### src/rtl/time_disp_pkg.sv
// Shared constants, types and segment table for the time display scanner.
package time_disp_pkg;

   // Field positions inside the packed 24-bit time bus
   localparam int HR_LSB  = 16;
   localparam int HR_MSB  = 20;
   localparam int MIN_LSB = 8;
   localparam int MIN_MSB = 13;
   localparam int SEC_LSB = 0;
   localparam int SEC_MSB = 5;

   // Largest legal value of each field; anything above shows dashes
   localparam logic [5:0] HR_MAX = 6'd23;
   localparam logic [5:0] MS_MAX = 6'd59;

   // Digit slot order, rightmost digit first
   typedef enum logic [2:0] {
      SEC_ONES = 3'd0,
      SEC_TENS = 3'd1,
      MIN_ONES = 3'd2,
      MIN_TENS = 3'd3,
      HR_ONES  = 3'd4,
      HR_TENS  = 3'd5
   } digit_idx_e;

   // Active-high gfedcba codes for 0..9, entry 10 is '-'
   localparam int SEG_DASH_IDX = 10;
   localparam logic [6:0] SEG_TABLE [0:10] = '{
      7'h3F, 7'h06, 7'h5B, 7'h4F, 7'h66,
      7'h6D, 7'h7D, 7'h07, 7'h7F, 7'h6F, 7'h40
   };

   // One field split into two BCD digits plus its range flag
   typedef struct packed {
      logic [3:0] tens;
      logic [3:0] ones;
      logic       valid;
   } bcd_t;

   // Segment pattern for a digit; out-of-range fields render as '-'
   function automatic logic [6:0] seg_code(input logic [3:0] d, input logic ok);
      if (!ok || d > 4'd9) return SEG_TABLE[SEG_DASH_IDX];
      return SEG_TABLE[d];
   endfunction

endpackage

### src/rtl/bcd_split6.sv
// Combinational split of a 6-bit value into tens/ones with a range check.
module bcd_split6 (
   input  logic [5:0] v,
   input  logic [5:0] limit,
   output logic [3:0] tens,
   output logic [3:0] ones,
   output logic       valid
);

   // Values are at most 63, so the quotient always fits in four bits
   assign tens  = 4'(v / 6'd10);
   assign ones  = 4'(v % 6'd10);
   assign valid = (v <= limit);

endmodule

### src/rtl/time_display_scan.sv
// Six-digit multiplexed seven-segment driver for the packed time bus.
// The bus is snapshotted once per frame so a frame is never torn.
module time_display_scan
   import time_disp_pkg::*;
#(
   parameter int CLK_DIV        = 50000,
   parameter int DEAD           = 2,
   parameter int SEG_ACTIVE_LOW = 1
) (
   input  logic        clk,
   input  logic        rst,
   input  logic [23:0] timeBus,
   input  logic        blank,
   output logic [6:0]  seg,
   output logic        dp,
   output logic [5:0]  an,
   output logic        frame_start
);

   localparam int             CW       = $clog2(CLK_DIV);
   localparam logic [CW-1:0]  DIV_LAST = CW'(CLK_DIV - 1);
   localparam logic [CW-1:0]  DEAD_C   = CW'(DEAD);
   localparam logic           POL      = (SEG_ACTIVE_LOW != 0);
   localparam logic [5:0]     AN_OFF   = POL ? 6'h3F : 6'h00;
   localparam logic [6:0]     SEG_OFF  = POL ? 7'h7F : 7'h00;

   logic [CW-1:0]   div_cnt;
   digit_idx_e      idx;
   logic [23:0]     snap;
   logic            tick;

   logic [2:0][5:0] fld;
   logic [2:0][5:0] lim;
   bcd_t [2:0]      bcd;

   bcd_t            cur;
   logic [3:0]      digit;
   logic [6:0]      code;
   logic            dp_on;
   logic [5:0]      an_on;

   assign tick = (div_cnt == DIV_LAST);

   // Field 0 = seconds, 1 = minutes, 2 = hours; reserved bits never reach the split
   assign fld[0] = snap[SEC_MSB:SEC_LSB];
   assign fld[1] = snap[MIN_MSB:MIN_LSB];
   assign fld[2] = {1'b0, snap[HR_MSB:HR_LSB]};
   assign lim    = {HR_MAX, MS_MAX, MS_MAX};

   for (genvar f = 0; f < 3; f++) begin : g_split
      bcd_split6 u_split (
         .v     (fld[f]),
         .limit (lim[f]),
         .tens  (bcd[f].tens),
         .ones  (bcd[f].ones),
         .valid (bcd[f].valid)
      );
   end

   // Prescaler, digit index and once-per-frame snapshot
   always_ff @(posedge clk or posedge rst) begin
      if (rst) begin
         div_cnt     <= '0;
         idx         <= SEC_ONES;
         snap        <= '0;
         frame_start <= 1'b0;
      end else begin
         frame_start <= 1'b0;
         if (tick) begin
            div_cnt <= '0;
            if (idx == HR_TENS) begin
               idx         <= SEC_ONES;
               snap        <= timeBus;
               frame_start <= 1'b1;
            end else begin
               idx <= digit_idx_e'(idx + 3'd1);
            end
         end else begin
            div_cnt <= div_cnt + 1'b1;
         end
      end
   end

   // Pick the current digit's code and decide whether its anode is lit
   always_comb begin
      case (idx)
         SEC_ONES, SEC_TENS: cur = bcd[0];
         MIN_ONES, MIN_TENS: cur = bcd[1];
         default:            cur = bcd[2];
      endcase
      digit = idx[0] ? cur.tens : cur.ones;
      code  = seg_code(digit, cur.valid);
      dp_on = (idx == MIN_ONES) || (idx == HR_ONES);
      an_on = '0;
      if (!blank && (div_cnt >= DEAD_C)) an_on[idx] = 1'b1;
   end

   // Registered, polarity-corrected display outputs
   always_ff @(posedge clk or posedge rst) begin
      if (rst) begin
         an  <= AN_OFF;
         seg <= SEG_OFF;
         dp  <= POL;
      end else begin
         an  <= an_on ^ {6{POL}};
         seg <= code ^ {7{POL}};
         dp  <= dp_on ^ POL;
      end
   end

endmodule
### config.mk
export PLATFORM = ihp-sg13g2
export DESIGN_NAME = time_display_scan
export DESIGN_NICKNAME = d
export VERILOG_FILES = /design/src/rtl/time_disp_pkg.sv /design/src/rtl/bcd_split6.sv /design/src/rtl/time_display_scan.sv
export SDC_FILE = /design/constraint.sdc
export NUM_CORES = 1
export LEC_CHECK = 0
export BUFFER_PORTS_ARGS = -buffer_cell sg13g2_buf_2
export CAP_MARGIN = 30
export CORE_MARGIN = 35
export CORE_UTILIZATION = 56
export CTS_BUF_LIST = sg13g2_buf_4 sg13g2_buf_8
export CTS_CLUSTER_SIZE = 5
export DETAILED_ROUTE_END_ITERATION = 16
export PLACE_DENSITY_LB_ADDON = 0.12
export SLEW_MARGIN = 20
export SYNTH_ARGS = -nofsm -noshare
export SYNTH_HDL_FRONTEND = slang
export SYNTH_SLANG_ARGS = --single-unit
### constraint.sdc
create_clock -name clk -period 3.05 [get_ports clk]
set_clock_uncertainty 0.2 [all_clocks]
set_input_delay 0.1525 -clock clk [delete_from_list [all_inputs] [get_ports clk]]
set_output_delay 0.1525 -clock clk [all_outputs]
set_load 0.05 [all_outputs]
==> run_results.csv, run 1 <==
group,metric,value,unit
status,outcome,"finished clean",
placement,global_placer_s_final_weighted_congestion,0.521,
floorplanning,floorplan.die.height,164,um
power_and_ir_drop,worst_ir_drop_vdd,2510,uV
synthesis,synth_seq_cells,51,
synthesis,yosysWarningCount,1,
sta,post-route-min-period,2.24,ns
floorplanning,boundaryPins,42,
placement,port_buffers,34,
worst_setup_path,critPathSlowestCell,"sg13g2_a221oi_1",
worst_setup_path,critical_path.endpoint_type,"register",
layout,filler_cell_count,447,
floorplanning,die_w,164,um
sta,rsz_0062_raised_after_global_routing,"false",
power_and_ir_drop,total_power,1.29,mW
synthesis,synth.yosys.seq_area_share,0.503,
sta,timing.slew.headroom,0.842,
clock_tree,ctsHtreeMaxLevel,3,
power_and_ir_drop,switching_share,0.167,
synthesis,post_synthesis_instance_area,4960,sq um
layout,insertedDiodeCount,0,
detailed_routing,drt_wl_total,8460,um
synthesis,synthCells,284,
detailed_routing,drt-initial-drc-count,169,
sta,max_freq,446,MHz
floorplanning,die_area,26900,sq um
layout,layout_common_cells,"sg13g2_dfrbpq_1 (51), sg13g2_buf_2 (34), sg13g2_inv_1 (31)",
min_path,timing.hold.worst.class,"input pin to asynchronous set/reset pin",
worst_setup_path,timing.critical_path.slowest_cell_delay,0.34,ns
job,timing.max_cap.violations,0,
synthesis,synth_largest_area_cell,"sg13g2_dfrbpq_1",
global_routing,antenna_found_initial,0,
global_routing,grt_first_pass_wirelength,13500,um
placement,place_ws,0.860,ns
placement,placed_cells_incl_taps,324,
detailed_routing,drt_drc_violations_left,0,
global_routing,first_global_vias,2208,
clock_tree,ctsLongestPathBuffers,2,
clock_tree,clk_latency,0.23,ns
clock_tree,numClockSinks,51,
power_and_ir_drop,switching_power,216,uW
sta,finalCritPeriodShare,0.735,
synthesis,syn_area_per_cell,17.5,sq um
floorplanning,rows,24,
layout,layout-drive-gt1-share,0.138,
clock_tree,cts_setup_buffers,0,
detailed_routing,viasPerCell,5.96,
power_and_ir_drop,power-per-cell-area,227,nW/um^2
synthesis,synth_fp_nets,311,
layout,finalNonFillerCells,356,
sta,setup_viol,0,
sta,whs,0.0185,ns
worst_setup_path,path_delay_family,"compound AO/OA/AOI/OAI gates",
floorplanning,initial_utilization,0.581,
sta,worstMarginPinSlew,0.397,ns
detailed_routing,via_count,2120,
worst_setup_path,cp-start-kind,"register",
sta,setup_slack,0.809,ns
power_and_ir_drop,intPower,1.08,mW
global_routing,global_route.usage.total,0.0435,
global_routing,grt_remaining_overflow,0,
detailed_routing,routedWlPerCell,23.8,um
worst_setup_path,critPathRequiredTime,2.94,ns
sta,finalHoldViolations,0,
layout,layout.cells.most_common,"sg13g2_dfrbpq_1",
layout,area_of_combinational_cells_with_multiple_inputs,2150,sq um
clock_tree,cts_tree,"built",
floorplanning,taps,0,
layout,syn2layout_area_growth,14.7,%
floorplanning,coreArea,8530,sq um
sta,max_slew_violation_count,0,
worst_setup_path,crit_fanout,8,
power_and_ir_drop,power_leakage,204,nW
placement,dpl.hpwl,6480,um
worst_setup_path,criticalPathCategory,"register to register",
synthesis,synth.lib_cells_used.distinct,31,
clock_tree,path_clk_slew,0.05,ns
detailed_routing,drt.antenna.violating_nets,0,
power_and_ir_drop,seq_power_share,0.709,
sta,fanout_violations,0,
synthesis,synth_area_leaders,"sg13g2_dfrbpq_1 (50%), sg13g2_mux2_1 (9.1%), sg13g2_nor2_1 (4.1%)",
synthesis,area_share_of_the_leading_cell_type_in_the_synthesized_netlist,0.503,
worst_setup_path,worstPathCellList,"buf_1 > mux2_1 > o21ai_1 > buf_1 > o21ai_1 > a221oi_1 > nor2_2 > xor2_1 > a221oi_1",
clock_tree,clock_tree.root_cell,"sg13g2_buf_4",
global_routing,grt_max_degree,9,
sta,finalSetupTns,0,ns
clock_tree,post_cts.resized_instances,0,
worst_setup_path,worstPathArrival,2.13,ns
detailed_routing,detail_route.first_pass.iterations,4,
layout,finish.net_count,380,
synthesis,synth_flop_cell,"sg13g2_dfrbpq_1",
power_and_ir_drop,share_clk_of_total_power,0.195,
clock_tree,numCtsBuffers,9,
layout,sequential_cell_area,2500,sq um
power_and_ir_drop,pwr-share-comb,0.096,
worst_setup_path,worstPathBufferInverterCount,2,
==> logic make-up (layout without fill, tap and decap cells) <==
| family | count (synthesis) | after routing | synth area share |
|---|---|---|---|
| flip-flops | 51 | 51 | 0.503 |
| multiplexers | 25 | 25 | 0.0914 |
| buffers and inverters | 39 | 111 | 0.0629 |
| AND/OR/NAND/NOR | 103 | 103 | 0.187 |
| XOR/XNOR | 20 | 20 | 0.0585 |
| AO/OA/AOI/OAI | 46 | 46 | 0.0969 |
==> power groups by stage <==
stage / logic, mW / clock network, mW / registers (mW)
after CTS: 0.124 / 0.261 / 0.915
after detailed placement: 0.110 / 0 / 0.927
final: 0.124 / 0.252 / 0.916
after global routing: 0.135 / 0.280 / 0.916
after floorplan: 0.0799 / 0 / 0.925
after global placement: 0.107 / 0 / 0.927
==> cell type report <==
cell class | count | area share
flip-flops and latches | 51 | 0.439
multi-input cells | 194 | 0.378
repair buffers | 71 | 0.130
inverters | 26 | 0.0249
clock inverters | 5 | 0.00478
clock buffers | 9 | 0.0230
==> what timing repair did <==
| action | CTS | global route |
|---|---|---|
| endpoints found under the hold margin | 23 | 0 |
| hold buffers | 18 | 0 |
| setup endpoints to repair | 0 | 0 |
==> path summary, 6_finish.rpt <==
check	start	to	slack [ns]	depth (start not counted)
setup / recovery	idx[1]$_DFFE_PP0P_	seg[3]$_DFF_PP1_	0.81	9
hold / removal	rst	div_cnt[0]$_DFF_PP0_	0.02	2
setup reg to reg	idx[1]$_DFFE_PP0P_	seg[3]$_DFF_PP1_	0.81	9
hold reg to reg	div_cnt[12]$_DFF_PP0_	div_cnt[12]$_DFF_PP0_	0.09	1
max in group asynchronous	rst	seg[3]$_DFF_PP1_	1.95	5
min in group clk	div_cnt[12]$_DFF_PP0_	div_cnt[12]$_DFF_PP0_	0.09	1
==> sequential cells by signal, summed over array words and instances (netlist names) <==
name and cells:
snap 17, frame_start 1, idx 3, dp 1, seg 7, div_cnt 16, an 6
==> Yosys cell counts, types with 6 or more instances <==
master and count:
sg13g2_nor3_1 12, sg13g2_xor2_1 9, sg13g2_nor2_1 28, sg13g2_xnor2_1 11
sg13g2_inv_1 26, sg13g2_nand4_1 9, sg13g2_a221oi_1 7, sg13g2_mux2_1 25
sg13g2_o21ai_1 16, sg13g2_a21oi_1 15, sg13g2_nor2b_1 6, sg13g2_dfrbpq_1 51
sg13g2_and2_1 6, sg13g2_nand2_1 15
==> metal layers <==
layer	global-route usage	wire (um)
Metal2	0.102	4170
Metal3	0.0743	4120
Metal4	0	165
Metal5	0	0
==> per-stage QoR <==
step / util / area (sq um)
after floorplan: - / 4960
after global placement: 0.614 / 5240
after detailed placement: 0.614 / 5240
after CTS: 0.667 / 5690
after global routing: 0.667 / 5690
final: 0.667 / 5690
Note: power is estimated with default switching activity, not from simulation.
==> inputs of run 2 (changes only) <==
- CORE_UTILIZATION: 56 -> 53
- clock period: 3.05 -> 1.83 ns (I/O delays scaled with it)
==> run 2 against run 1 <==
Compared with the run above:
- routed wire length rose by 9.7%
- combinational power rose by 90%
- register-to-register slack worse by 0.80 ns
- utilization up 3.0 points
- fmax up 23%
- hold slack better by 0.076 ns
- critical path depth is 2 higher
- first-iteration DRC count fell by 28%
- worst setup slack got worse by 0.80 ns
- highest routed layer unchanged
==> run_results.csv, run 2 (synthesized netlist as in run 1, its figures left out) <==
group,metric,value,unit
status,outcome,"finished clean",
detailed_routing,highest-signal-layer,"Metal4",
sta,finalSetupTns,0,ns
global_routing,grt_remaining_overflow,0,
placement,port_buffers,34,
global_routing,grt_first_pass_wirelength,14300,um
clock_tree,ctsHtreeMaxLevel,3,
global_routing,first_global_vias,2314,
detailed_routing,drt_drc_violations_left,0,
clock_tree,clk_latency,0.24,ns
worst_setup_path,worstPathArrival,1.72,ns
sta,finalCritPeriodShare,0.997,
placement,dpl-instance-area,5410,sq um
placement,place_ws,-0.0309,ns
layout,stdcell_area,6100,sq um
sta,setup_slack,0.00460,ns
worst_setup_path,criticalPathCategory,"register to register",
layout,syn2layout_area_growth,23.0,%
layout,insertedDiodeCount,0,
global_routing,global_route.usage.total,0.0438,
worst_setup_path,crit_fanout,8,
detailed_routing,wl_metal3,4430,um
job,timing.max_cap.violations,0,
clock_tree,numClockSinks,51,
layout,finish.net_count,422,
sta,fanout_violations,0,
worst_setup_path,cp-start-kind,"register",
power_and_ir_drop,power_leakage,203,nW
placement,placed_cells_incl_taps,345,
global_routing,grt_max_degree,9,
floorplanning,boundaryPins,42,
floorplanning,initial_utilization,0.567,
global_routing,antenna_found_initial,0,
sta,max_freq,548,MHz
detailed_routing,routed-wl-metal4,387,um
sta,max_slew_violation_count,0,
layout,layout.cells.most_common,"sg13g2_buf_2",
clock_tree,path_clk_slew,0.05,ns
placement,global_placer_s_final_weighted_congestion,0.512,
detailed_routing,routedWlPerCell,23.3,um
sta,timing.slew.headroom,0.879,
layout,number_of_flip_flops_in_the_largest_register,17,
min_path,timing.hold.worst.class,"register to register",
floorplanning,die_area,27800,sq um
floorplanning,floorplan.die.height,167,um
sta,rsz_0062_raised_after_global_routing,"true",
floorplanning,rows,24,
sta,post-route-min-period,1.83,ns
detailed_routing,drt-initial-drc-count,122,
floorplanning,taps,0,
sta,whs,0.0940,ns
clock_tree,ctsLongestPathBuffers,2,
sta,finalHoldViolations,0,
sta,worstMarginPinSlew,0.303,ns
worst_setup_path,critical_path.endpoint_type,"register",
placement,dpl.hpwl,6850,um
detailed_routing,routedLengthmetal2,4460,um
detailed_routing,drt.antenna.violating_nets,0,
layout,layout-drive-gt1-share,0.204,
sta,setup_viol,0,
power_and_ir_drop,power-per-cell-area,359,nW/um^2
layout,top_regs,"snap x17, div_cnt x16, seg x7",
layout,most_flops_register,"snap",
clock_tree,cts_tree,"built",
detailed_routing,detail_route.first_pass.iterations,4,
clock_tree,numCtsBuffers,9,
detailed_routing,drt_wl_total,9290,um
floorplanning,coreArea,8750,sq um
detailed_routing,viasPerCell,5.88,
detailed_routing,via_count,2340,
layout,layout_common_cells,"sg13g2_buf_2 (54), sg13g2_dfrbpq_1 (49), sg13g2_buf_1 (37)",
power_and_ir_drop,worst_ir_drop_vdd,3690,uV
worst_setup_path,critPathRequiredTime,1.73,ns
clock_tree,clock_tree.root_cell,"sg13g2_buf_4",
layout,finalNonFillerCells,398,
floorplanning,die_w,167,um
## run 2: cell types whose count changed in the layout (fill, tap and decap cells not counted), sizes merged
cell         previous run  this run
dlygate4sd3            18        19
buf                    62       103
## run 2: where the power goes
group	switching, mW	internal (mW)	total (mW)
Combinational	0.123	0.112	0.235
Sequential	0.0148	1.51	1.53
Clock	0.242	0.190	0.431
## run 2: area by class of cell
| cell class | count | area, sq um |
|---|---|---|
| Timing Repair Buffer | 113 | 1120 |
| Inverter | 26 | 143 |
| Fill cell | 431 | 2650 |
| Sequential cell | 51 | 2500 |
| Multi-Input combinational cell | 194 | 2180 |
| Clock buffer | 9 | 131 |
| Clock inverter | 5 | 27.2 |
## run 2: final timing paths
path,start,end,slack [ns],depth (start not counted)
setup / recovery,idx[1]$_DFFE_PP0P_,seg[0]$_DFF_PP1_,0.005,11
hold / removal,div_cnt[11]$_DFF_PP0_,div_cnt[11]$_DFF_PP0_,0.09,1
setup reg to reg,idx[1]$_DFFE_PP0P_,seg[0]$_DFF_PP1_,0.005,11
hold reg to reg,div_cnt[11]$_DFF_PP0_,div_cnt[11]$_DFF_PP0_,0.09,1
max in group asynchronous,rst,div_cnt[8]$_DFF_PP0_,0.64,5
min in group asynchronous,rst,snap[18]$_DFFE_PP0P_,0.33,3
## run 2: repair_timing
| item | 4_1_cts | 5_1_grt |
|---|---|---|
| hold buffers | 19 | 0 |
| hold endpoints to repair | 26 | 0 |
| endpoints found under the setup margin | 5 | 8 |
| gates resized for setup | 1 | 22 |
| cloned | 0 | 0 |
| setup buffers | 0 | 20 |
| pin swaps | 0 | 17 |
## run 2: per-layer routing
metal | track usage | vias to the layer above
Metal1 | - | 1239
Metal2 | 0.102 | 1032
Metal3 | 0.0754 | 69
Metal4 | 0 | 0
Metal5 | 0 | -
## run 2: stage by stage
step,util,power [mW]
floorplan,-,1.67
CTS,0.671,2.19
global route,0.697,2.26
finish,0.697,2.19
global placement,0.618,1.73
detailed placement,0.618,1.74
## run 2: critical path: stages (launching register included)
cell and delay, ns:
sg13g2_dfrbpq_2 0.24, sg13g2_mux2_1 0.19, sg13g2_o21ai_1 0.13, sg13g2_buf_2 0.15
sg13g2_buf_2 0.10, sg13g2_nor2_2 0.04, sg13g2_a22oi_1 0.11, sg13g2_o21ai_1 0.11
sg13g2_a21o_1 0.17, sg13g2_buf_2 0.11, sg13g2_xnor2_1 0.09, sg13g2_a21oi_1 0.06
==> inputs of run 3 (changes only) <==
- CORE_MARGIN: 35 -> default
- CORE_UTILIZATION: 53 -> 40
- SETUP_SLACK_MARGIN: default -> 0.02
==> run 3 against run 2 <==
Compared with the run above:
- cell area increased by 0.74%
- global-route usage increased by 1.3 points
- fmax increased by 1.1%
- register-to-register slack improved by 0.02 ns
- via count decreased by 3.1%
- first-iteration DRC count decreased by 20%
- sequential power about the same
- worst setup slack improved by 0.020 ns
- sequential cell count unchanged
- count of clock-buffer cells in the layout unchanged
- critical path type unchanged
==> run_results.csv, run 3 (synthesized netlist as in run 1, its figures left out) <==
group,metric,value,unit
global_routing,global_route.usage.total,0.0563,
min_path,timing.hold.worst.class,"register to register",
sta,finalHoldViolations,0,
placement,dpl-instance-area,5550,sq um
layout,area_of_combinational_cells_with_multiple_inputs,2170,sq um
layout,layout_common_cells,"sg13g2_dfrbpq_1 (49), sg13g2_buf_1 (48), sg13g2_buf_2 (44)",
layout,filler_cell_count,705,
floorplanning,coreArea,12200,sq um
global_routing,grt_first_pass_wirelength,13900,um
worst_setup_path,crit_fanout,8,
clock_tree,ctsHtreeMaxLevel,3,
layout,layout-drive-gt1-share,0.177,
sta,timing.slew.headroom,0.891,
power_and_ir_drop,total_power,2.18,mW
detailed_routing,wl_metal3,4060,um
layout,top_regs,"snap x17, div_cnt x16, seg x7",
detailed_routing,drt_drc_violations_left,0,
layout,most_flops_register,"snap",
global_routing,antenna_found_initial,0,
min_path,worst_hold_path.endpoint,"div_cnt[12]$_DFF_PP0_",
clock_tree,cts_tree,"built",
detailed_routing,drt-initial-drc-count,98,
detailed_routing,routedWlPerCell,21.3,um
worst_setup_path,endpoint_of_the_lowest_slack_register_to_register_path,"seg[5]$_DFF_PP1_",
floorplanning,boundaryPins,42,
global_routing,grt_max_degree,9,
sta,setup_slack,0.0244,ns
status,outcome,"finished clean",
worst_setup_path,critPathRequiredTime,1.73,ns
placement,place_ws,-0.0274,ns
floorplanning,floorplan.die.height,146,um
detailed_routing,detail_route.first_pass.iterations,4,
placement,port_buffers,34,
floorplanning,rows,29,
detailed_routing,routedLengthmetal2,4370,um
worst_setup_path,worstPathArrival,1.70,ns
global_routing,first_global_vias,2344,
min_path,worst_hold_path_stage_count,1,
detailed_routing,drt_wl_total,8550,um
sta,finalCritPeriodShare,0.987,
power_and_ir_drop,worst_ir_drop_vdd,3660,uV
clock_tree,path_clk_slew,0.05,ns
detailed_routing,drt.antenna.violating_nets,0,
min_path,hold_path.startpoint,"div_cnt[12]$_DFF_PP0_",
global_routing,grt_remaining_overflow,0,
power_and_ir_drop,power-per-cell-area,355,nW/um^2
sta,rsz_0062_raised_after_global_routing,"true",
clock_tree,numClockSinks,51,
job,timing.max_cap.violations,0,
worst_setup_path,regToRegStartpoint,"idx[1]$_DFFE_PP0P_",
sta,finalSetupTns,0,ns
layout,insertedDiodeCount,0,
sta,setup_viol,0,
sta,max_freq,554,MHz
worst_setup_path,critical_path.endpoint_type,"register",
layout,stdcell_area,6150,sq um
floorplanning,die_area,21400,sq um
layout,number_of_flip_flops_in_the_largest_register,17,
clock_tree,clk_latency,0.23,ns
clock_tree,clock_tree.root_cell,"sg13g2_buf_4",
placement,global_placer_s_final_weighted_congestion,0.477,
layout,sequential_cell_area,2500,sq um
floorplanning,die_w,146,um
clock_tree,numCtsBuffers,9,
sta,worstMarginPinSlew,0.274,ns
floorplanning,taps,0,
detailed_routing,via_count,2267,
floorplanning,initial_utilization,0.408,
worst_setup_path,cp-start-kind,"register",
placement,dpl.hpwl,6530,um
sta,post-route-min-period,1.81,ns
sta,fanout_violations,0,
detailed_routing,routed-wl-metal4,117,um
worst_setup_path,timing.reg2reg.worst_path_depth,13,
worst_setup_path,r2r_setup_slack,0.02,ns
clock_tree,ctsLongestPathBuffers,2,
power_and_ir_drop,power_leakage,410,nW
layout,finish.net_count,426,
detailed_routing,viasPerCell,5.64,
sta,max_slew_violation_count,0,
layout,layout.cells.most_common,"sg13g2_dfrbpq_1",
worst_setup_path,criticalPathCategory,"register to register",
layout,syn2layout_area_growth,23.9,%
-- run 3: cell types whose count changed in the layout (fill, tap and decap cells not counted), sizes merged --
cell	before	now
buf	103	107
-- run 3: worst max-delay path by stage --
stage                        from          endpoint  slack, ns
3_5_place_dp   idx[1]$_DFFE_PP0P_  seg[5]$_DFF_PP1_      -0.03
3_3_place_gp   idx[1]$_DFFE_PP0P_  seg[5]$_DFF_PP1_       0.01
4_1_cts        idx[1]$_DFFE_PP0P_  seg[5]$_DFF_PP1_       0.03
5_1_grt        idx[1]$_DFFE_PP0P_  seg[5]$_DFF_PP1_      -0.12
6_report       idx[1]$_DFFE_PP0P_  seg[5]$_DFF_PP1_       0.02
2_1_floorplan  idx[1]$_DFFE_PP0P_  seg[6]$_DFF_PP1_       0.05
-- run 3: where the power goes --
group | switching, mW | internal, mW | total [mW]
Sequential | 0.0114 | 1.51 | 1.52
Clock | 0.235 | 0.189 | 0.425
Combinational | 0.121 | 0.114 | 0.235
-- run 3: stage by stage --
step / utilization / hold WS [ns] / std cells
2_1_floorplan: - / -0.0129 / 284
3_3_place_gp: 0.457 / 0.0655 / 356
3_5_place_dp: 0.457 / 0.0753 / 356
4_1_cts: 0.498 / 0.0983 / 392
5_1_grt: 0.506 / 0.117 / 402
6_report: 0.506 / 0.102 / 402
-- run 3: critical path, cell delays in order (launching register included) --
cell	delay, ns
sg13g2_dfrbpq_2	0.20
sg13g2_buf_8	0.08
sg13g2_mux2_1	0.16
sg13g2_o21ai_1	0.13
sg13g2_buf_8	0.12
sg13g2_nor2_2	0.03
sg13g2_buf_2	0.08
sg13g2_a22oi_1	0.09
sg13g2_nand4_1	0.17
sg13g2_buf_4	0.13
sg13g2_o21ai_1	0.06
sg13g2_buf_1	0.10
sg13g2_o21ai_1	0.05
sg13g2_a21oi_1	0.07
-- run 3: area by class of cell --
cell class	count	area share
clock inverter	5	0.00443
inverter	26	0.0230
multi-input combinational	194	0.354
sequential	51	0.407
timing repair buffer	117	0.191
clock buffer	9	0.0213
-- run 3: routing by layer --
metal   vias up  global-route usage  share of wire
Metal5        -                   0              0
Metal4        0                   0          0.014
Metal3       33              0.0949           0.47
Metal2      990               0.135           0.51
Metal1     1244                   -              -
-- run 3: what timing repair did --
action                     4_1_cts  5_1_grt
resized for setup                3        7
setup buffers                    3       10
hold buffers                    19        0
setup endpoints to repair        5       23
pin swaps                        3        9
hold endpoints to repair        27        0
gates cloned                     0        0
